Note: the PDK is modified. The flow below ran on IHP SG13G2 with a modified .lib file, in which the cells' delays, pin capacitances and power were randomly rescaled. The results are therefore not those of the original IHP SG13G2. The other PDK files (.lef, .gds, wire RC) are unchanged.

`src/rtl/rc4_crack_pkg.sv`:
```
// Shared types for the RC4 key-search control slice: key width, key type and
// the search sequencer state encoding.
`timescale 1ns/1ps
package rc4_crack_pkg;
  localparam int KEY_WIDTH  = 24;
  localparam int WDOG_WIDTH = 32;

  typedef logic [KEY_WIDTH-1:0] key_t;

  typedef enum logic [2:0] {
    S_IDLE,
    S_LAUNCH,
    S_WAIT,
    S_FOUND,
    S_EXHAUSTED,
    S_FAULT
  } search_state_e;
endpackage

```
`src/rtl/rc4_watchdog.sv`:
```
// Cycle watchdog: counts enabled cycles since the last clear and fires on the
// cycle the count reaches limit-1. A limit of zero disables firing.
`timescale 1ns/1ps
module rc4_watchdog
  import rc4_crack_pkg::*;
#(
  parameter int WIDTH = WDOG_WIDTH
) (
  input  logic             clk,
  input  logic             rst,
  input  logic             clr,
  input  logic             en,
  input  logic [WIDTH-1:0] limit,
  output logic             fire
);

  logic [WIDTH-1:0] count;

  always_ff @(posedge clk or posedge rst) begin
    if (rst) begin
      count <= '0;
    end else if (clr) begin
      count <= '0;
    end else if (en) begin
      count <= count + 1'b1;
    end
  end

  // fire is qualified by en so a cycle that is not counted can never trip it
  assign fire = en && (limit != '0) && (count == limit - 1'b1);

endmodule

```
`src/rtl/rc4_key_search_ctrl.sv`:
```
// Brute-force RC4 key search sequencer: launches one candidate key at a time
// into the cracking core and stops on a match, range end or watchdog fault.
//
// state       | meaning
// S_IDLE      | waiting for start
// S_LAUNCH    | core_start pulse for core_key
// S_WAIT      | waiting for chk_finish, watchdog running
// S_FOUND     | match found, found_key holds it
// S_EXHAUSTED | range finished without a match
// S_FAULT     | watchdog expired waiting on the core
`timescale 1ns/1ps
module rc4_key_search_ctrl
  import rc4_crack_pkg::*;
#(
  parameter int                  KEY_WIDTH      = rc4_crack_pkg::KEY_WIDTH,
  parameter logic [KEY_WIDTH-1:0] KEY_FIRST     = '0,
  parameter logic [KEY_WIDTH-1:0] KEY_LAST      = KEY_WIDTH'(24'h3FFFFF),
  parameter int                  KEY_STEP       = 1,
  parameter int                  TIMEOUT_CYCLES = 0
) (
  input  logic                 clk,
  input  logic                 rst,
  input  logic                 start,
  input  logic                 abort,
  output logic                 core_start,
  output logic [KEY_WIDTH-1:0] core_key,
  input  logic                 chk_finish,
  input  logic                 chk_valid,
  output logic                 busy,
  output logic                 found,
  output logic                 exhausted,
  output logic                 timeout_err,
  output logic [KEY_WIDTH-1:0] found_key,
  output logic [KEY_WIDTH-1:0] keys_tried
);

  search_state_e state, state_nxt;

  logic [KEY_WIDTH-1:0] key_reg;
  logic [KEY_WIDTH:0]   key_sum;
  logic                 past_last;
  logic                 ld_first, inc_tried, set_found, adv_key;
  logic                 wd_clr, wd_en, wd_fire;

  // one extra bit so a step past the top of the key space cannot wrap to 0
  assign key_sum   = {1'b0, key_reg} + (KEY_WIDTH+1)'(KEY_STEP);
  assign past_last = key_sum > {1'b0, KEY_LAST};

  assign wd_clr = (state == S_LAUNCH);
  assign wd_en  = (state == S_WAIT) && !chk_finish;

  rc4_watchdog #(
    .WIDTH(WDOG_WIDTH)
  ) u_watchdog (
    .clk  (clk),
    .rst  (rst),
    .clr  (wd_clr),
    .en   (wd_en),
    .limit(WDOG_WIDTH'(TIMEOUT_CYCLES)),
    .fire (wd_fire)
  );

  always_ff @(posedge clk or posedge rst) begin
    if (rst) begin
      state      <= S_IDLE;
      key_reg    <= KEY_FIRST;
      found_key  <= '0;
      keys_tried <= '0;
    end else begin
      state <= state_nxt;
      if (ld_first) begin
        key_reg    <= KEY_FIRST;
        found_key  <= '0;
        keys_tried <= '0;
      end
      if (adv_key)   key_reg    <= key_sum[KEY_WIDTH-1:0];
      if (inc_tried) keys_tried <= keys_tried + 1'b1;
      if (set_found) found_key  <= key_reg;
    end
  end

  always_comb begin
    state_nxt = state;
    ld_first  = 1'b0;
    inc_tried = 1'b0;
    set_found = 1'b0;
    adv_key   = 1'b0;
    case (state)
      S_IDLE, S_FOUND, S_EXHAUSTED, S_FAULT: begin
        if (start) begin
          state_nxt = S_LAUNCH;
          ld_first  = 1'b1;
        end
      end
      S_LAUNCH: state_nxt = abort ? S_IDLE : S_WAIT;
      S_WAIT: begin
        // abort outranks a finish arriving in the same cycle
        if (abort) begin
          state_nxt = S_IDLE;
        end else if (chk_finish) begin
          inc_tried = 1'b1;
          if (chk_valid) begin
            state_nxt = S_FOUND;
            set_found = 1'b1;
          end else if (past_last) begin
            state_nxt = S_EXHAUSTED;
          end else begin
            state_nxt = S_LAUNCH;
            adv_key   = 1'b1;
          end
        end else if (wd_fire) begin
          state_nxt = S_FAULT;
        end
      end
      default: state_nxt = S_IDLE;
    endcase
  end

  assign core_key    = key_reg;
  assign core_start  = (state == S_LAUNCH);
  assign busy        = (state == S_LAUNCH) || (state == S_WAIT);
  assign found       = (state == S_FOUND);
  assign exhausted   = (state == S_EXHAUSTED);
  assign timeout_err = (state == S_FAULT);

endmodule

```
`config.mk`:
```
export PLATFORM = ihp-sg13g2
export DESIGN_NAME = rc4_key_search_ctrl
export DESIGN_NICKNAME = d
export VERILOG_FILES = /design/src/rtl/rc4_crack_pkg.sv /design/src/rtl/rc4_watchdog.sv /design/src/rtl/rc4_key_search_ctrl.sv
export SDC_FILE = /design/constraint.sdc
export NUM_CORES = 1
export LEC_CHECK = 0
export ABC_AREA = 0
export BUFFER_PORTS_ARGS = -buffer_cell sg13g2_buf_1
export CORE_MARGIN = 18
export CORE_UTILIZATION = 55
export CTS_CLUSTER_DIAMETER = 40
export DETAILED_ROUTE_END_ITERATION = 7
export LIB_FILES = /design/modified/sg13g2_stdcell_typ_1p20V_25C.lib
export PLACE_DENSITY = 0.93
export SETUP_SLACK_MARGIN = 0.05
export SLEW_MARGIN = 0
export SYNTH_ARGS = -nofsm -noshare
export SYNTH_HDL_FRONTEND = slang
export SYNTH_SLANG_ARGS = --single-unit
export TNS_END_PERCENT = 30
```
`constraint.sdc`:
```
create_clock -name clk -period 1.7 [get_ports clk]
set_clock_uncertainty 0.05 [all_clocks]
set_input_delay 0.085 -clock clk [delete_from_list [all_inputs] [get_ports clk]]
set_output_delay 0.085 -clock clk [all_outputs]
set_load 0.05 [all_outputs]
```
`ihp-sg13g2_excerpts/config.mk`:
```
# Excerpt of ihp-sg13g2/config.mk
# The design's config.mk overrides what is set with ?=.
export DONT_USE_CELLS += \
sg13g2_lgcp_1 \
sg13g2_sighold \
sg13g2_slgcp_1 \
sg13g2_dfrbp_2
export IO_PLACER_V ?= Metal2
export IO_PLACER_H ?= Metal3
export CORE_MARGIN ?= 17.5
export PLACE_DENSITY ?= 0.65
export MIN_ROUTING_LAYER    ?= Metal2
export MAX_ROUTING_LAYER    ?= Metal5
```
`ihp-sg13g2_excerpts/tech.lef`:
```
# Excerpt of ihp-sg13g2/lef/sg13g2_tech.lef
LAYER Metal1
  TYPE ROUTING ;
  DIRECTION HORIZONTAL ;
  PITCH 0.42 ;
  WIDTH 0.16 ;
END Metal1
LAYER Metal2
  TYPE ROUTING ;
  DIRECTION VERTICAL ;
  PITCH 0.48 ;
  WIDTH 0.20 ;
END Metal2
LAYER Metal3
  TYPE ROUTING ;
  DIRECTION HORIZONTAL ;
  PITCH 0.42 ;
  WIDTH 0.20 ;
END Metal3
LAYER Metal4
  TYPE ROUTING ;
  DIRECTION VERTICAL ;
  PITCH 0.48 ;
  WIDTH 0.20 ;
END Metal4
LAYER Metal5
  TYPE ROUTING ;
  DIRECTION HORIZONTAL ;
  PITCH 0.42 ;
  WIDTH 0.20 ;
END Metal5
# Excerpt of ihp-sg13g2/lef/sg13g2_stdcell.lef
SITE CoreSite
  CLASS CORE ;
  SIZE 0.48 BY 3.78 ;
END CoreSite
```
`ihp-sg13g2_excerpts/setRC.tcl`:
```
# Excerpt of ihp-sg13g2/setRC.tcl
# kohm/um and pF/um, for estimates until the routed wires are extracted.
set_layer_rc -layer Metal2 -resistance 2.53519E-03 -capacitance 1.69121E-04
set_layer_rc -layer Metal3 -resistance 1.54329E-03 -capacitance 1.82832E-04
set_layer_rc -layer Metal4 -resistance 6.31424E-04 -capacitance 1.66454E-04
set_layer_rc -layer Metal5 -resistance 6.84051E-04 -capacitance 8.57431E-05
set_wire_rc -signal -resistance 2.07259E-03 -capacitance 1.73072E-04
set_wire_rc -clock -resistance 2.48603E-03 -capacitance 1.44812E-04
```
`ihp-sg13g2_excerpts/modified/cells.lib`:
```
/* modified .lib: these are not the original PDK's values */
/* An excerpt, not the whole library; the values are the modified ones that the flow read. Cells:
   for some kinds of gate, the type with the most total area after synthesis of the first run. Some
   cells of the worst setup path after layout of the first run are included. Some of that path's
   arcs have their delay table, with only the index points near the path's slews and loads. Of an
   arc's conditions, only those that set its delay on the path are kept. The other tables are
   samples, cut to their first index points. Other cells, attributes and tables are omitted. */
/* /design/modified/sg13g2_stdcell_typ_1p20V_25C.lib (modified) */
library (sg13g2_stdcell_typ_1p20V_25C) {
  delay_model : table_lookup;
  capacitive_load_unit (1,pf);
  leakage_power_unit : "1pW";
  time_unit : "1ns";
  voltage_unit : "1V";
  nom_voltage : 1.2;
  power_lut_template (POWER_7x7ds1) {
    variable_1 : input_transition_time;
    variable_2 : total_output_net_capacitance;
  }
  lu_table_template (TIMING_DELAY_7x7ds1) {
    variable_1 : input_net_transition;
    variable_2 : total_output_net_capacitance;
  }
  power_lut_template (passive_POWER_7x1ds1) {
    variable_1 : input_transition_time;
  }
  cell (sg13g2_a21o_1) {
    area : 12.7008;
    pin (X) {
      direction : "output";
      function : "((A1*A2)+B1)";
      timing () {
        related_pin : "A2";
        timing_sense : positive_unate;
        timing_type : combinational;
        when : "!B1";
        cell_rise (TIMING_DELAY_7x7ds1) {
          index_1 ("0.0186, 0.0966");
          index_2 ("0.001, 0.0234, 0.039");
          values ( \
            "0.0635182, 0.116458, 0.149387", \
            "0.0884333, 0.141691, 0.174618" \
          );
        }
      }
    }
    pin (A1) {
      direction : "input";
      capacitance : 0.00317957;
    }
    pin (A2) {
      direction : "input";
      capacitance : 0.00328459;
    }
    pin (B1) {
      direction : "input";
      capacitance : 0.00307901;
    }
  }
  cell (sg13g2_a21oi_1) {
    area : 9.072;
    pin (Y) {
      direction : "output";
      function : "!((A1*A2)+B1)";
      timing () {
        related_pin : "A2";
        timing_sense : negative_unate;
        timing_type : combinational;
        cell_fall (TIMING_DELAY_7x7ds1) {
          index_1 ("0.0186, 0.0966, 0.174");
          index_2 ("0.0234, 0.039");
          values ( \
            "0.103682, 0.15169", \
            "0.131687, 0.180093", \
            "0.155942, 0.206296" \
          );
        }
      }
    }
    pin (A1) {
      direction : "input";
      capacitance : 0.00352629;
    }
    pin (A2) {
      direction : "input";
      capacitance : 0.0035679;
    }
    pin (B1) {
      direction : "input";
      capacitance : 0.0033676;
    }
  }
  cell (sg13g2_a22oi_1) {
    area : 10.8486;
    cell_leakage_power : 80.5417;
    pin (Y) {
      direction : "output";
      function : "!((A1*A2)+(B1*B2))";
    }
    pin (A1) {
      direction : "input";
      capacitance : 0.00363122;
    }
    pin (A2) {
      direction : "input";
      capacitance : 0.00362196;
    }
    pin (B1) {
      direction : "input";
      capacitance : 0.00355431;
    }
    pin (B2) {
      direction : "input";
      capacitance : 0.00352801;
    }
  }
  cell (sg13g2_and4_1) {
    area : 14.5152;
    cell_leakage_power : 148.871;
    pin (X) {
      direction : "output";
      function : "(A*B*C*D)";
      timing () {
        related_pin : "B";
        timing_sense : positive_unate;
        timing_type : combinational;
        cell_rise (TIMING_DELAY_7x7ds1) {
          index_1 ("0.0186, 0.0966, 0.174");
          index_2 ("0.001, 0.0234");
          values ( \
            "0.173513, 0.286684", \
            "0.213583, 0.327141", \
            "0.245562, 0.361107" \
          );
        }
      }
    }
    pin (A) {
      direction : "input";
      capacitance : 0.00289112;
    }
    pin (B) {
      direction : "input";
      capacitance : 0.00304486;
    }
    pin (C) {
      direction : "input";
      capacitance : 0.00303925;
    }
    pin (D) {
      direction : "input";
      capacitance : 0.00304896;
    }
  }
  cell (sg13g2_buf_1) {
    area : 7.2576;
    cell_leakage_power : 110.317;
    pin (X) {
      direction : "output";
      function : "A";
    }
    pin (A) {
      direction : "input";
      capacitance : 0.00201442;
    }
  }
  cell (sg13g2_buf_8) {
    area : 23.5872;
    pin (X) {
      direction : "output";
      function : "A";
      timing () {
        related_pin : "A";
        timing_sense : positive_unate;
        timing_type : combinational;
        cell_fall (TIMING_DELAY_7x7ds1) {
          index_1 ("0.0186, 0.0966, 0.174, 0.3294");
          index_2 ("0.001, 0.1872");
          values ( \
            "0.0567367, 0.115726", \
            "0.0901782, 0.150256", \
            "0.112443, 0.174469", \
            "0.144607, 0.211031" \
          );
        }
      }
    }
    pin (A) {
      direction : "input";
      capacitance : 0.00762354;
    }
  }
  cell (sg13g2_dfrbpq_1) {
    area : 48.9888;
    cell_leakage_power : 311.415;
    pin (Q) {
      direction : "output";
      function : "IQ";
      timing () {
        related_pin : "CLK";
        timing_sense : non_unate;
        timing_type : rising_edge;
        cell_rise (TIMING_DELAY_7x7ds1) {
          index_1 ("0.0186, 0.0966");
          index_2 ("0.0234, 0.039");
          values ( \
            "0.212694, 0.254277", \
            "0.249314, 0.291009" \
          );
        }
      }
    }
    pin (CLK) {
      direction : "input";
      capacitance : 0.00254811;
      internal_power () {
        rise_power (passive_POWER_7x1ds1) {
          index_1 ("0.0186, 0.0966, 0.174");
          values ( \
            "0.0101631, 0.00980766, 0.00983195" \
          );
        }
      }
    }
    pin (D) {
      direction : "input";
      capacitance : 0.00130605;
    }
    pin (RESET_B) {
      direction : "input";
      capacitance : 0.00467973;
    }
    ff (IQ,IQN) {
      clear : "RESET_B'";
      clocked_on : "CLK";
      next_state : "D";
    }
  }
  cell (sg13g2_inv_1) {
    area : 5.4432;
    cell_leakage_power : 35.2818;
    pin (Y) {
      direction : "output";
      function : "!(A)";
      timing () {
        related_pin : "A";
        timing_sense : negative_unate;
        timing_type : combinational;
        cell_rise (TIMING_DELAY_7x7ds1) {
          index_1 ("0.0186, 0.0966");
          index_2 ("0.001, 0.0234, 0.039");
          values ( \
            "0.0156292, 0.0645216, 0.0973841", \
            "0.0302734, 0.096808, 0.13098" \
          );
        }
      }
    }
    pin (A) {
      direction : "input";
      capacitance : 0.0028101;
    }
  }
  cell (sg13g2_mux2_1) {
    area : 18.144;
    cell_leakage_power : 224.168;
    pin (X) {
      direction : "output";
      function : "(!S*A0)+(S*A1)";
      timing () {
        related_pin : "S";
        timing_sense : negative_unate;
        timing_type : combinational;
        when : "(A0 * !A1)";
        cell_rise (TIMING_DELAY_7x7ds1) {
          index_1 ("0.0186, 0.0966, 0.174");
          index_2 ("0.001, 0.0234, 0.039");
          values ( \
            "0.136363, 0.218069, 0.269615", \
            "0.175658, 0.257487, 0.309049", \
            "0.200096, 0.281894, 0.333363" \
          );
        }
      }
    }
    pin (A0) {
      direction : "input";
      capacitance : 0.00236347;
    }
    pin (A1) {
      direction : "input";
      capacitance : 0.00245192;
    }
    pin (S) {
      direction : "input";
      capacitance : 0.00429276;
    }
  }
  cell (sg13g2_nand3_1) {
    area : 9.072;
    cell_leakage_power : 103.75;
    pin (Y) {
      direction : "output";
      function : "!(A*B*C)";
      timing () {
        related_pin : "A";
        timing_sense : negative_unate;
        timing_type : combinational;
        cell_rise (TIMING_DELAY_7x7ds1) {
          index_1 ("0.0186, 0.0966");
          index_2 ("0.001, 0.0234");
          values ( \
            "0.0294614, 0.102795", \
            "0.0566883, 0.152223" \
          );
        }
      }
      internal_power () {
        related_pin : "C";
        rise_power (POWER_7x7ds1) {
          index_1 ("0.0186, 0.0966, 0.174");
          index_2 ("0.001, 0.0234, 0.039");
          values ( \
            "0.00149016, 0.00149771, 0.00147261", \
            "0.00135564, 0.00143011, 0.00142643", \
            "0.00139358, 0.00139437, 0.00141451" \
          );
        }
      }
    }
    pin (A) {
      direction : "input";
      capacitance : 0.00241901;
    }
    pin (B) {
      direction : "input";
      capacitance : 0.00252797;
    }
    pin (C) {
      direction : "input";
      capacitance : 0.0025025;
    }
  }
  cell (sg13g2_nor2_1) {
    area : 7.2576;
    cell_leakage_power : 48.9249;
    pin (Y) {
      direction : "output";
      function : "!(A+B)";
      timing () {
        related_pin : "A";
        timing_sense : negative_unate;
        timing_type : combinational;
        cell_rise (TIMING_DELAY_7x7ds1) {
          index_1 ("0.0186, 0.0966, 0.174");
          index_2 ("0.001, 0.0234");
          values ( \
            "0.049918, 0.205771", \
            "0.0780766, 0.242808", \
            "0.0933769, 0.275123" \
          );
        }
      }
    }
    pin (A) {
      direction : "input";
      capacitance : 0.00349678;
    }
    pin (B) {
      direction : "input";
      capacitance : 0.00335692;
    }
  }
  cell (sg13g2_o21ai_1) {
    area : 9.072;
    cell_leakage_power : 108.91;
    pin (Y) {
      direction : "output";
      function : "!((A1+A2)*B1)";
      timing () {
        related_pin : "A1";
        timing_sense : negative_unate;
        timing_type : combinational;
        cell_rise (TIMING_DELAY_7x7ds1) {
          index_1 ("0.0186, 0.0966");
          index_2 ("0.001, 0.0234");
          values ( \
            "0.0641678, 0.214682", \
            "0.0915344, 0.245791" \
          );
        }
      }
      internal_power () {
        related_pin : "B1";
        rise_power (POWER_7x7ds1) {
          index_1 ("0.0186, 0.0966");
          index_2 ("0.001, 0.0234, 0.039");
          values ( \
            "0.00124282, 0.0016197, 0.00161411", \
            "0.00113027, 0.00144649, 0.00147509" \
          );
        }
      }
    }
    pin (A1) {
      direction : "input";
      capacitance : 0.00421444;
    }
    pin (A2) {
      direction : "input";
      capacitance : 0.00417575;
    }
    pin (B1) {
      direction : "input";
      capacitance : 0.00401204;
    }
  }
  cell (sg13g2_or3_1) {
    area : 12.7008;
    cell_leakage_power : 129.238;
    pin (X) {
      direction : "output";
      function : "(A+B+C)";
      timing () {
        related_pin : "A";
        timing_sense : positive_unate;
        timing_type : combinational;
        cell_rise (TIMING_DELAY_7x7ds1) {
          index_1 ("0.0186, 0.0966, 0.174");
          index_2 ("0.001, 0.0234, 0.039");
          values ( \
            "0.0561641, 0.115011, 0.153039", \
            "0.0917345, 0.150925, 0.188918", \
            "0.115918, 0.176058, 0.214018" \
          );
        }
      }
    }
    pin (A) {
      direction : "input";
      capacitance : 0.00324279;
    }
    pin (B) {
      direction : "input";
      capacitance : 0.00315954;
    }
    pin (C) {
      direction : "input";
      capacitance : 0.00300385;
    }
  }
  cell (sg13g2_tielo) {
    area : 7.2576;
    cell_leakage_power : 39.3366;
    pin (L_LO) {
      direction : "output";
      function : "0";
    }
  }
  cell (sg13g2_xor2_1) {
    area : 14.5152;
    cell_leakage_power : 170.032;
    pin (X) {
      direction : "output";
      function : "(A^B)";
      timing () {
        related_pin : "A";
        timing_sense : non_unate;
        timing_type : combinational;
        cell_rise (TIMING_DELAY_7x7ds1) {
          index_1 ("0.0186, 0.0966");
          index_2 ("0.001, 0.0234, 0.039");
          values ( \
            "0.062837, 0.204014, 0.300705", \
            "0.0934534, 0.239431, 0.336437" \
          );
        }
      }
    }
    pin (A) {
      direction : "input";
      capacitance : 0.00695178;
    }
    pin (B) {
      direction : "input";
      capacitance : 0.00621409;
    }
  }
}
```
The following results are with the modified .lib, not the original.
# ---- Use of the excerpt's cells after synthesis of the first run
# cell_type count total_area_um2
set synth_cell_usage {}
lappend synth_cell_usage {dfrbpq_1 71 3478.2}
lappend synth_cell_usage {nand3_1 39 353.8}
lappend synth_cell_usage {o21ai_1 30 272.2}
lappend synth_cell_usage {a22oi_1 24 260.4}
lappend synth_cell_usage {mux2_1 12 217.7}
lappend synth_cell_usage {a21o_1 17 215.9}
lappend synth_cell_usage {inv_1 35 190.5}
lappend synth_cell_usage {a21oi_1 20 181.4}
lappend synth_cell_usage {buf_1 19 137.9}
lappend synth_cell_usage {and4_1 7 101.6}
lappend synth_cell_usage {nor2_1 14 101.6}
lappend synth_cell_usage {xor2_1 5 72.6}
lappend synth_cell_usage {or3_1 5 63.5}
lappend synth_cell_usage {tielo 1 7.3}
lappend synth_cell_usage {{types not in the excerpt (15)} 88 852.8}
lappend synth_cell_usage {{all cells} 387 6507.3}

# ---- Slew, load and delay along the final worst setup path of the first run
# Loads are pin plus wire capacitance. Wire resistance can move a delay away from a plain table lookup.
dict set report layout_launch {
  path_type {register to register}
  launch_clk_at_ns 0.2779
}
# cell_type pins edge_in_out input_wire_delay_ns input_transition_ns load_pF cell_delay_ns out_arrival_ns
set layout_arcs {}
lappend layout_arcs {dfrbpq_1 {CLK -> Q} {rise -> rise} 0.0000 0.0267 0.0335 0.2431 0.5210}
lappend layout_arcs {and4_1 {B -> X} {rise -> rise} 0.0003 0.1355 0.0228 0.3407 0.8620}
lappend layout_arcs {and4_1 {B -> X} {rise -> rise} 0.0004 0.1551 0.0116 0.2922 1.1545}
lappend layout_arcs {a21oi_1 {A2 -> Y} {rise -> fall} 0.0001 0.0968 0.0331 0.1615 1.3161}
lappend layout_arcs {buf_8 {A -> X} {fall -> fall} 0.0003 0.1695 0.0442 0.1251 1.4416}
lappend layout_arcs {mux2_1 {S -> X} {fall -> rise} 0.0013 0.0328 0.0072 0.1663 1.6091}
lappend layout_arcs {a21o_1 {A2 -> X} {rise -> rise} 0.0001 0.0559 0.0044 0.0834 1.6926}
dict set report layout_capture {
  arrival_time_ns 1.6927
  t_required_ns 1.8207
  path_slack_ns 0.1280
}

The following results are with the modified .lib, not the original.
==> out/qor.yml, run 1 <==
layout:
  fillers: 533
  nets: 525
  layout-drive-gt1-share_pct: 6.27
  stdcell_count: 526
  diodes: 0
  utilization_pct: 68.3
  syn_to_final_growth_pct: 20.6
floorplan:
  die_w_um: 145
  rows: 28
  core_area_mm2: 0.0115
  io_pins: 83
  taps: 0
  start_util_pct: 56.7
  dieArea_mm2: 0.0210
  fp.dieH_um: 145
grt:
  grt_pass1_wl_um: 21900
  grt-ovfl-total: 0
  grt_usage_pct: 9.14
  antenna_found_initial: 0
  grt_max_degree: 17
  grt_pass1_vias: 3313
clock_network:
  cts.clk_slew.worst_paths_ps: 30
  htree_levels: 4
  clock_latency_ps: 280
  clkSinkCount: 71
  cts.path.max_buffers: 2
  clockRootBuffer: "buf_4"
  cts_tree: "done"
  numCtsBuffers: 17
timing:
  hold_violations: 0
  slew_headroom_pct: 87.4
  setup_tns_ps: 0
  clock.fmax_mhz: 636
  slew_violations: 0
  fanout_violations: 1
  fin_crit_sh_pct: 92.5
  rsz0062_at_grt: "true"
  worst_pin_slew_ps: 315
  period_minus_slack_ps: 1570
  setup_viol_count_final: 0
  whs_ps: 26.5
  setup_slack_ps: 128
detailed_routing:
  drc: 0
  via_count: 3484
  ant_nets: 0
  routedWlPerCell_um: 26.6
  viasPerCell: 6.62
  routed_wl_um: 14000
  drtPass1Iterations: 5
  drtIter0Drc: 483
power_and_ir_drop:
  swShare_pct: 25.3
  p_switching_w: 0.000953
  p_leak_nw: 197
  p_int_w: 0.00281
  pwr_density_cell_mw_per_mm2: 480
  ir_drop_v: 0.00595
  share_seq_of_total_power_pct: 57.8
  pwr-share-comb_pct: 17.5
  clockPowerShare_pct: 24.8
worst_setup_path:
  max_stage_delay_ps: 340
  cp_slowest_cell: "and4_1"
  crit_arrival_ps: 1690
  r2r_slack_ps: 130
  path_max_fanout: 7
  end_kind: "flop"
  required_ps: 1820
  cp_cell_sequence: "and4_1 -> and4_1 -> a21oi_1 -> buf_8 -> mux2_1 -> a21o_1"
  path_class: "flop to flop"
  start_kind: "flop"
  cpMostUsedCell: "and4_1"
yosys:
  synthMuxAreaShare_pct: 3.35
  syn_area_mm2: 0.00651
  synthDistinctLibCells: 29
  synth_xor_area_share_pct: 1.34
  ys_dominant_reg_cell: "dfrbpq_1"
  synth_compound_area_share_pct: 14.3
  synth_warnings: 1
  yosysSeqAreaShare_pct: 53.5
  synth_comb_area_leader: "simple AND/OR/NAND/NOR gates"
  synth_area_per_cell_um2: 16.8
  synthSimpleGateAreaFrac_pct: 21.6
  synth-seq-cells: 71
  synthCells: 387
placed_design:
  numPortBuffers: 78
  gp_congestion: 0.519
  dpl.cell_count: 492
  dp_hpwl_um: 10400
  pre_cts_ws_ps: 98.9
outcome:
  outcome: "complete, but fails checks"
  violations: "fanout limit"
run:
  drv_cap: 0
min_path:
  hold_path.class: "primary input to async pin"
[cell usage after synthesis (all sizes together) (3+ instances only)]
cell type	instances	area, um2
a21o	17	216
a21oi	20	181
a22oi	24	260
and2	10	90.7
and3	3	38.1
and4	7	102
buf	23	191
dfrbpq	71	3480
inv	35	191
mux2	12	218
nand2	19	138
nand2b	13	118
nand3	39	354
nand4	14	152
nor2	15	112
nor2b	4	36.3
nor3	9	88.9
nor4	6	76.2
o21ai	30	272
or2	4	36.3
or3	5	63.5
xor2	5	72.6
[kinds of logic (layout without fill, tap and decap cells)]
family                 after synthesis  count (layout)
flip-flops                          71              71
XOR/XNOR                             6               6
other                                1               4
AND/OR/NAND/NOR                    148             148
AO/OA/AOI/OAI                       91              91
buffers and inverters               58             194
multiplexers                        12              12
[flip-flops by register name, summed over array words and instances, names as in the netlist]
name,flops
core_key,22
found_key,22
keys_tried,24
state,3
[critical path, delay by kind of cell (launching register included)]
kind,cells,cell delay (ps)
buffers and inverters,1,130
and+or+nand+nor,2,630
AOI/OAI and AO/OA,2,240
DFF,1,240
muxes,1,170
[power groups by stage]
stage	Combinational (W)	Sequential, W	Clock, W
2_1_floorplan	0.000407	0.00222	0
3_3_place_gp	0.000594	0.00219	0
3_5_place_dp	0.000611	0.00219	0
4_1_cts	0.000619	0.00217	0.000945
5_1_grt	0.000726	0.00218	0.00102
6_report	0.000657	0.00218	0.000933
[per-stage QoR]
stage	area [um2]	power (W)
6_report	7850	0.00377
5_1_grt	7850	0.00393
4_1_cts	7760	0.00374
3_5_place_dp	7270	0.00280
3_3_place_gp	7270	0.00278
2_1_floorplan	6550	0.00262
[final timing paths]
| path | startpoint | end | cells past startpoint |
|---|---|---|---|
| setup reg to reg | core_key[13]$_DFFE_PP0P_ | core_key[8]$_DFFE_PP0P_ | 6 |
| hold / removal | rst | keys_tried[13]$_DFFE_PP0P_ | 2 |
| hold reg to reg | found_key[14]$_DFFE_PP0P_ | found_key[14]$_DFFE_PP0P_ | 2 |
| setup / recovery | core_key[13]$_DFFE_PP0P_ | core_key[8]$_DFFE_PP0P_ | 6 |
| max in group asynchronous | rst | found_key[20]$_DFFE_PP0P_ | 4 |
| min in group clk | found_key[14]$_DFFE_PP0P_ | found_key[14]$_DFFE_PP0P_ | 2 |
[layout by cell type, fill, tap and decap left out, drive strengths merged]
| cell | n |
|---|---|
| buf | 146 |
| dfrbpq | 71 |
| inv | 44 |
| nand3 | 39 |
| o21ai | 30 |
| a22oi | 24 |
| a21oi | 20 |
| nand2 | 19 |
| a21o | 17 |
| nor2 | 15 |
| nand4 | 14 |
| nand2b | 13 |
| mux2 | 12 |
| and2 | 10 |
| nor3 | 9 |
| and4 | 7 |
| nor4 | 6 |
| or3 | 5 |
| xor2 | 5 |
| or2 | 4 |
| tielo | 4 |
| dlygate4sd3 | 4 |
| nor2b | 4 |
| and3 | 3 |
| xnor2 | 1 |
[final cells by class]
type                    count  area, um2  area share, %
clock inverters             9       49.0          0.624
inverters                  35        191           2.43
clock buffers              17        392           4.99
tie cells                   4       29.0          0.370
flip-flops and latches     71       3480           44.4
repair buffers            133       1040           13.2
multi-input cells         257       2670           34.0
[per-layer routing]
| layer | track usage (%) | vias to the layer above | wire length (um) |
|---|---|---|---|
| Metal5 | 0 | - | 3 |
| Metal4 | 0.131 | 2 | 1010 |
| Metal3 | 12.5 | 203 | 5730 |
| Metal2 | 25.7 | 1581 | 7230 |
| Metal1 | - | 1698 | - |
[what timing repair did]
item | in CTS | in global routing
endpoints found under the setup margin | 0 | 25
setup buffers | 0 | 4
hold buffers | 3 | 1
hold endpoints to repair | 2 | 1
gates resized for setup | 0 | 9
Note: power is estimated with default switching activity, not from simulation.
==> inputs of run 2 (changes only) <==
- PLACE_DENSITY: 0.93 -> 0.87
- SYNTH_HIERARCHICAL: unset -> 1
The following results are with the modified .lib, not the original.
==> out/qor.yml, run 2 <==
clock_network:
  clkSinkCount: 103  # +45%
  cts_hold_buf: 0  # -3
  cts_tree: "done"
  cts.path.max_buffers: 2  # unchanged
  cts.clk_slew.worst_paths_ps: 30  # about the same
  numCtsBuffers: 17  # unchanged
  htree_levels: 4  # unchanged
  clockRootBuffer: "buf_8"
  clock_latency_ps: 260  # -20 ps
worst_setup_path:
  reg2reg_depth: 12  # +6
  required_ps: 1780  # -40 ps
  r2r-end: "u_watchdog/count[21]$_DFFE_PP0P_"
  r2r_slack_ps: -70  # -190 ps
  reg2reg_from: "state[2]$_DFFE_PP0P_"
  start_kind: "flop"
  cp_cell_sequence: "nor2_2 -> nand2_2 -> nor2_2 -> nand4_1 -> buf_2 -> nor4_2 -> buf_2 -> and4_1 -> and4_1 -> nand2_2 -> xor2_1 -> nor2_1"
  max_stage_delay_ps: 240  # -100 ps
  cp_num_buf_inv: 2  # +1
  cp_slowest_cell: "and4_1"
  critical_path.top_delay_family: "simple AND/OR/NAND/NOR gates"
  crit_arrival_ps: 1840  # +150 ps
  path_max_fanout: 3  # -4
  path_class: "flop to flop"
  end_kind: "flop"
yosys:
  synthCells: 752  # +94%
  synth_common_cells: "dfrbpq_1, nand3_1, o21ai_1"
  ys_dominant_reg_cell: "dfrbpq_1"
  synth_warnings: 4  # +3
  yosys.area.top_type: "dfrbpq_1"
  synth_area_per_cell_um2: 15.3  # -9.0%
  synth-seq-cells: 103  # +45%
  yosysMostFrequentCell: "dfrbpq_1"
  synthDistinctLibCells: 35  # +21%
  syn_area_mm2: 0.0115  # +77%
  yosysSeqAreaShare_pct: 43.8  # -9.6 points
  synthTopCellsByArea: "dfrbpq_1, nand3_1, o21ai_1"
  yosys.area.top_type_share_pct: 43.8  # -9.6 points
layout:
  fillers: 940  # +76%
  diodes: 0  # unchanged
  syn_to_final_growth_pct: 23.5
  largest_reg_flops: 32  # +33%
  mostFrequentLayoutCell: "buf_1"
  nets: 1028  # +96%
  multi_input_comb_area_mm2: 0.00587  # +120%
  utilization_pct: 68.7  # +0.39 points
  seq_area_mm2: 0.00505  # +45%
  registers.top_by_ff_count: "u_watchdog/count"
  final_cell_mix: "buf_1, tielo, dfrbpq_1"
  largest_registers: "u_watchdog/count (32), keys_tried (24)"
  layout-drive-gt1-share_pct: 7.68  # +1.4 points
grt:
  grt-ovfl-total: 0  # unchanged
  grt_max_degree: 17  # unchanged
  grt_pass1_wl_um: 35900  # +64%
  grt_pass1_vias: 5612  # +69%
  antenna_found_initial: 0  # unchanged
  grt_usage_pct: 9.18  # +0.046 points
timing:
  setup_tns_ps: -412  # -412 ps
  period_minus_slack_ps: 1770  # +194 ps
  setup_slack_ps: -65.7  # -194 ps
  slew_headroom_pct: 84.0  # -3.5 points
  rsz0062_at_grt: "true"
  clock.fmax_mhz: 566  # -11%
  worst_pin_slew_ps: 402  # +87.0 ps
  hold_violations: 0  # unchanged
  fanout_violations: 1  # unchanged
  slew_violations: 0  # unchanged
  setup_viol_count_final: 11  # +11
  fin_crit_sh_pct: 104  # +11 points
floorplan:
  dieArea_mm2: 0.0326  # +56%
  start_util_pct: 55.6  # -1.0 points
  taps: 0  # unchanged
  die_w_um: 181  # +25%
  rows: 38  # +36%
  fp.dieH_um: 181  # +25%
  io_pins: 83  # unchanged
  core_area_mm2: 0.0207  # +80%
detailed_routing:
  viasPerCell: 5.87  # -11%
  routed_wl_um: 22900  # +64%
  ant_nets: 0  # unchanged
  via_count: 6036  # +73%
  drtPass1Iterations: 5  # unchanged
  drc: 0  # unchanged
  drtIter0Drc: 362  # -25%
  routedWlPerCell_um: 22.2  # -16%
power_and_ir_drop:
  p_leak_nw: 361  # +83%
  pwr_density_cell_mw_per_mm2: 412  # -14%
  p_total_w: 0.00585  # +55%
  ir_drop_v: 0.00896  # +51%
run:
  drv_cap: 0  # unchanged
placed_design:
  dp_hpwl_um: 17100  # +64%
  numPortBuffers: 78  # unchanged
  gp_congestion: 0.517  # -0.46%
outcome:
  outcome: "complete, but fails checks"
  violations: "fanout limit, setup timing"
min_path:
  hold_path.class: "primary input to async pin"
run 2: how the worst max path moves through the flow:
stage,from,end,slack (ps),cells past startpoint
2_1_floorplan,state[0]$_DFFE_PP0P_,u_watchdog/count[21]$_DFFE_PP0P_,-370,12
5_1_grt,state[2]$_DFFE_PP0P_,u_watchdog/count[29]$_DFFE_PP0P_,-200,13
6_report,state[2]$_DFFE_PP0P_,u_watchdog/count[21]$_DFFE_PP0P_,-70,12
4_1_cts,state[2]$_DFFE_PP0P_,u_watchdog/count[21]$_DFFE_PP0P_,-10,12
3_3_place_gp,state[0]$_DFFE_PP0P_,u_watchdog/count[13]$_DFFE_PP0P_,5,12
3_5_place_dp,state[0]$_DFFE_PP0P_,u_watchdog/count[13]$_DFFE_PP0P_,-120,12
run 2: report_power, final:
part           internal [W]  total [W]  switching (W)
sequential          0.00312    0.00317      0.0000496
clock              0.000980    0.00164       0.000664
combinational      0.000267    0.00104       0.000775
run 2: routing by layer:
metal	up-vias	wire, um	global-route usage, %
Metal1	3150	-	-
Metal2	2689	12500	24.5
Metal3	192	9240	13.3
Metal4	5	1120	0.274
Metal5	-	10	0
run 2: cell families (layout without fill, tap and decap cells):
group / count (synthesis) / count (layout) / synth area share, %
simple gates: 345 / 345 / 28.2
compound gates: 129 / 129 / 11.0
flops: 103 / 103 / 43.8
buf+inv: 89 / 260 / 5.72
xor+xnor: 73 / 73 / 9.21
mux: 12 / 12 / 1.89
other cells: 1 / 107 / 0.0631
run 2: per-stage QoR:
| step | area [um2] | cells | hold WS, ps | setup WS (ps) |
|---|---|---|---|---|
| finish | 14200 | 1029 | 45.9 | -65.7 |
| global placement | 13100 | 973 | 222 | 4.52 |
| detailed placement | 13100 | 973 | 228 | -118 |
| floorplan | 12300 | 858 | 171 | -368 |
| global route | 14200 | 1029 | 34.1 | -199 |
| CTS | 14000 | 1009 | 33.6 | -14.4 |
run 2: cell type report:
class / count / share of cell area (%)
tie cells: 107 / 5.46
clock buffers: 17 / 5.27
clock inverters: 9 / 0.345
repair buffers: 188 / 10.4
inverters: 46 / 1.76
multi-input cells: 559 / 41.3
flip-flops and latches: 103 / 35.5
run 2: timing repair:
item | in CTS | in global routing
setup endpoints to repair | 16 | 85
setup buffers | 10 | 20
pin swaps | 9 | 13
endpoints found under the hold margin | 0 | 0
gates resized for setup | 15 | 25
run 2: worst reg2reg max path, delay by kind of cell, from the launching register on:
| family | cells | stage delay, ps |
|---|---|---|
| flip-flops | 1 | 180 |
| buffers and inverters | 2 | 210 |
| AND/OR/NAND/NOR | 9 | 1090 |
| XOR/XNOR | 1 | 110 |
==> inputs of run 3 (changes only) <==
- ABC_AREA: 0 -> 1
The following results are with the modified .lib, not the original.
==> out/qor.yml, run 3 <==
grt:
  grt-ovfl-total: 0  # unchanged
  grt_usage_pct: 13.6  # +4.4 points
  antenna_found_initial: 0  # unchanged
  grt_pass1_wl_um: 51000  # +42%
  grt_max_degree: 17  # unchanged
  grt_pass1_vias: 7510  # +34%
placed_design:
  dp_hpwl_um: 17400  # +1.8%
  gp_congestion: 0.526  # +1.8%
  place_area_mm2: 0.0135  # +3.2%
  numPortBuffers: 78  # unchanged
  pre_cts_ws_ps: -395  # -277 ps
layout:
  layout-drive-gt1-share_pct: 14.2  # +6.6 points
  nets: 1334  # +30%
  design_area_mm2: 0.0159  # +12%
  registers.top_by_ff_count: "u_watchdog/count"
  mostFrequentLayoutCell: "buf_1"
  final_cell_mix: "buf_1, inv_1, dfrbpq_1"
  largest_reg_flops: 32  # unchanged
  largest_registers: "u_watchdog/count (32), keys_tried (24)"
  syn_to_final_growth_pct: 38.9
  diodes: 0  # unchanged
  fillers: 709  # -25%
detailed_routing:
  drtIter0Drc: 1051  # +190%
  drc: 0  # unchanged
  routedWlPerCell_um: 27.8  # +25%
  routed_wl_um: 37100  # +62%
  drtPass1Iterations: 5  # unchanged
  via_count: 8414  # +39%
  ant_nets: 0  # unchanged
  wl_metal2_um: 16400  # +31%
  wl_metal3_um: 12800  # +39%
  viasPerCell: 6.30  # +7.4%
  routed-wl-metal4_um: 7820  # +600%
worst_setup_path:
  required_ps: 1800  # +20 ps
  r2r_slack_ps: -800  # -730 ps
  critical_path.top_delay_family: "simple AND/OR/NAND/NOR gates"
  worstSetupStartpoint: "keys_tried[0]$_DFFE_PP0P_"
  crit_arrival_ps: 2600  # +760 ps
  reg2reg_from: "keys_tried[0]$_DFFE_PP0P_"
  path_max_fanout: 6  # +3
  start_kind: "flop"
  cp_cell_sequence: "nand2_2 -> buf_2 -> inv_2 -> nand4_1 -> buf_2 -> nor2b_1 -> buf_2 -> nand4_1 -> buf_2 -> nor2b_2 -> buf_1 -> nand4_1 -> nor2b_1 -> nand4_1 -> inv_1 -> nand2_2 -> nor2_2 -> buf_8 -> nand2_1 -> a21oi_1 -> a21oi_2 -> inv_1"
  cp_num_buf_inv: 9  # +7
  path_class: "flop to flop"
  max_stage_delay_ps: 190  # -50 ps
  end_kind: "flop"
  cp_slowest_cell: "dfrbpq_2"
power_and_ir_drop:
  p_switching_w: 0.00180  # +21%
  swShare_pct: 28.9  # +3.5 points
  share_seq_of_total_power_pct: 50.7  # -3.4 points
  p_total_w: 0.00623  # +6.4%
  pwr-share-comb_pct: 21.2  # +3.4 points
  p_leak_nw: 304  # -16%
  p_int_w: 0.00442  # +1.4%
  pwr_density_cell_mw_per_mm2: 391  # -5.0%
  clockPowerShare_pct: 28.1  # about the same
  ir_drop_v: 0.00837  # -6.6%
outcome:
  violations: "fanout limit, setup timing"
  outcome: "complete, but fails checks"
clock_network:
  cts_tree: "done"
  clock_latency_ps: 260  # about the same
  clockRootBuffer: "buf_8"
  cts_hold_buf: 0  # unchanged
  cts.clk_slew.worst_paths_ps: 30  # about the same
  clkSinkCount: 103  # unchanged
  cts.path.max_buffers: 2  # unchanged
  htree_levels: 4  # unchanged
  numCtsBuffers: 17  # unchanged
yosys:
  synthTopCellsByArea: "dfrbpq_1, inv_1, nand2_1"
  yosysSeqAreaShare_pct: 44.0  # +0.16 points
  synth_warnings: 4  # unchanged
  yosysMostFrequentCell: "inv_1"
  yosys.area.top_type: "dfrbpq_1"
  yosys.area.top_type_share_pct: 44.0  # +0.16 points
  synthDistinctLibCells: 33  # -5.7%
  syn_area_mm2: 0.0115  # -0.35%
  synth_area_per_cell_um2: 12.7  # -17%
  ys_dominant_reg_cell: "dfrbpq_1"
  synth_common_cells: "inv_1, nand2_1, dfrbpq_1"
  synth-seq-cells: 103  # unchanged
  synthCells: 903  # +20%
timing:
  whs_ps: 62.0  # +16.2 ps
  slew_headroom_pct: 81.1  # -2.9 points
  clock.fmax_mhz: 400  # -29%
  setup_slack_ps: -797  # -731 ps
  fin_crit_sh_pct: 147  # +43 points
  period_minus_slack_ps: 2500  # +731 ps
  setup_viol_count_final: 74  # +63
  worst_pin_slew_ps: 474  # +71.7 ps
  slew_violations: 0  # unchanged
  hold_violations: 0  # unchanged
  rsz0062_at_grt: "true"
  fanout_violations: 1  # unchanged
floorplan:
  taps: 0  # unchanged
  rows: 37  # -2.6%
  io_pins: 83  # unchanged
  dieArea_mm2: 0.0325  # -0.28%
  start_util_pct: 57.0  # +1.3 points
  core_area_mm2: 0.0201  # -2.6%
  fp.dieH_um: 180  # -0.14%
  die_w_um: 180  # -0.14%
run:
  drv_cap: 0  # unchanged
min_path:
  hold_start: "abort"
  hold_path.class: "primary input to flop"
[run 3: worst paths after layout]
kind | endpoint | cells past startpoint
worst max-delay path | keys_tried[20]$_DFFE_PP0P_ | 22
worst min-delay path | state[1]$_DFFE_PP0P_ | 3
worst max register to register | keys_tried[20]$_DFFE_PP0P_ | 22
worst min register to register | found_key[4]$_DFFE_PP0P_ | 2
max in group asynchronous | keys_tried[13]$_DFFE_PP0P_ | 5
min in group asynchronous | core_key[20]$_DFFE_PP0P_ | 2
[run 3: timing repair]
item                       4_1_cts  5_1_grt
pin swaps                       16       40
setup buffers                  139       31
setup endpoints to repair       58       93
resized for setup               41       99
[run 3: metrics by stage]
step	cells	setup TNS [ps]	util [%]
after detailed placement	1179	-12760	67.0
final	1335	-38200	79.1
after global routing	1335	-46610	79.1
after floorplan	987	-25330	-
after global placement	1179	-9730	67.0
after CTS	1341	-15110	76.8
[run 3: power groups by stage]
stage	Sequential [W]	Clock, W	Combinational, W
after detailed placement	0.00316	0	0.000958
after CTS	0.00314	0.00167	0.00105
after floorplan	0.00323	0	0.000599
after global routing	0.00316	0.00181	0.00139
final	0.00316	0.00175	0.00132
after global placement	0.00316	0	0.000937
[run 3: cell families after synthesis]
family	after synthesis	synth area share [%]
AND/OR/NAND/NOR	356	26.6
buffers and inverters	265	13.3
AO/OA/AOI/OAI	157	13.3
flip-flops	103	44.0
XOR/XNOR	21	2.66
other	1	0.0633
[run 3: per-layer routing]
layer / vias to the layer above / track usage (%) / part of all wire (%)
Metal5: - / 0 / 0.28
Metal3: 935 / 15.9 / 35
Metal2: 3751 / 36.5 / 44
Metal4: 30 / 4.99 / 21
Metal1: 3698 / - / -
[run 3: final cells by class]
cell class / instances / area, um2 / share of cell area, %
Clock buffer: 17 / 749 / 4.70
Clock inverter: 9 / 49.0 / 0.307
Inverter: 240 / 1330 / 8.36
Multi-Input combinational cell: 534 / 5230 / 32.8
Sequential cell: 103 / 5050 / 31.7
Tie cell: 85 / 617 / 3.87
Timing Repair Buffer: 347 / 2900 / 18.2
[run 3: worst reg2reg max path, stage by stage (launching register included)]
cell	delay [ps]
dfrbpq_2	190
nand2_2	90
buf_2	90
inv_2	30
nand4_1	100
buf_2	110
nor2b_1	70
buf_2	90
nand4_1	100
buf_2	110
nor2b_2	90
buf_1	80
nand4_1	160
nor2b_1	190
nand4_1	180
inv_1	60
nand2_2	90
nor2_2	120
buf_8	100
nand2_1	100
a21oi_1	130
a21oi_2	60
inv_1	20
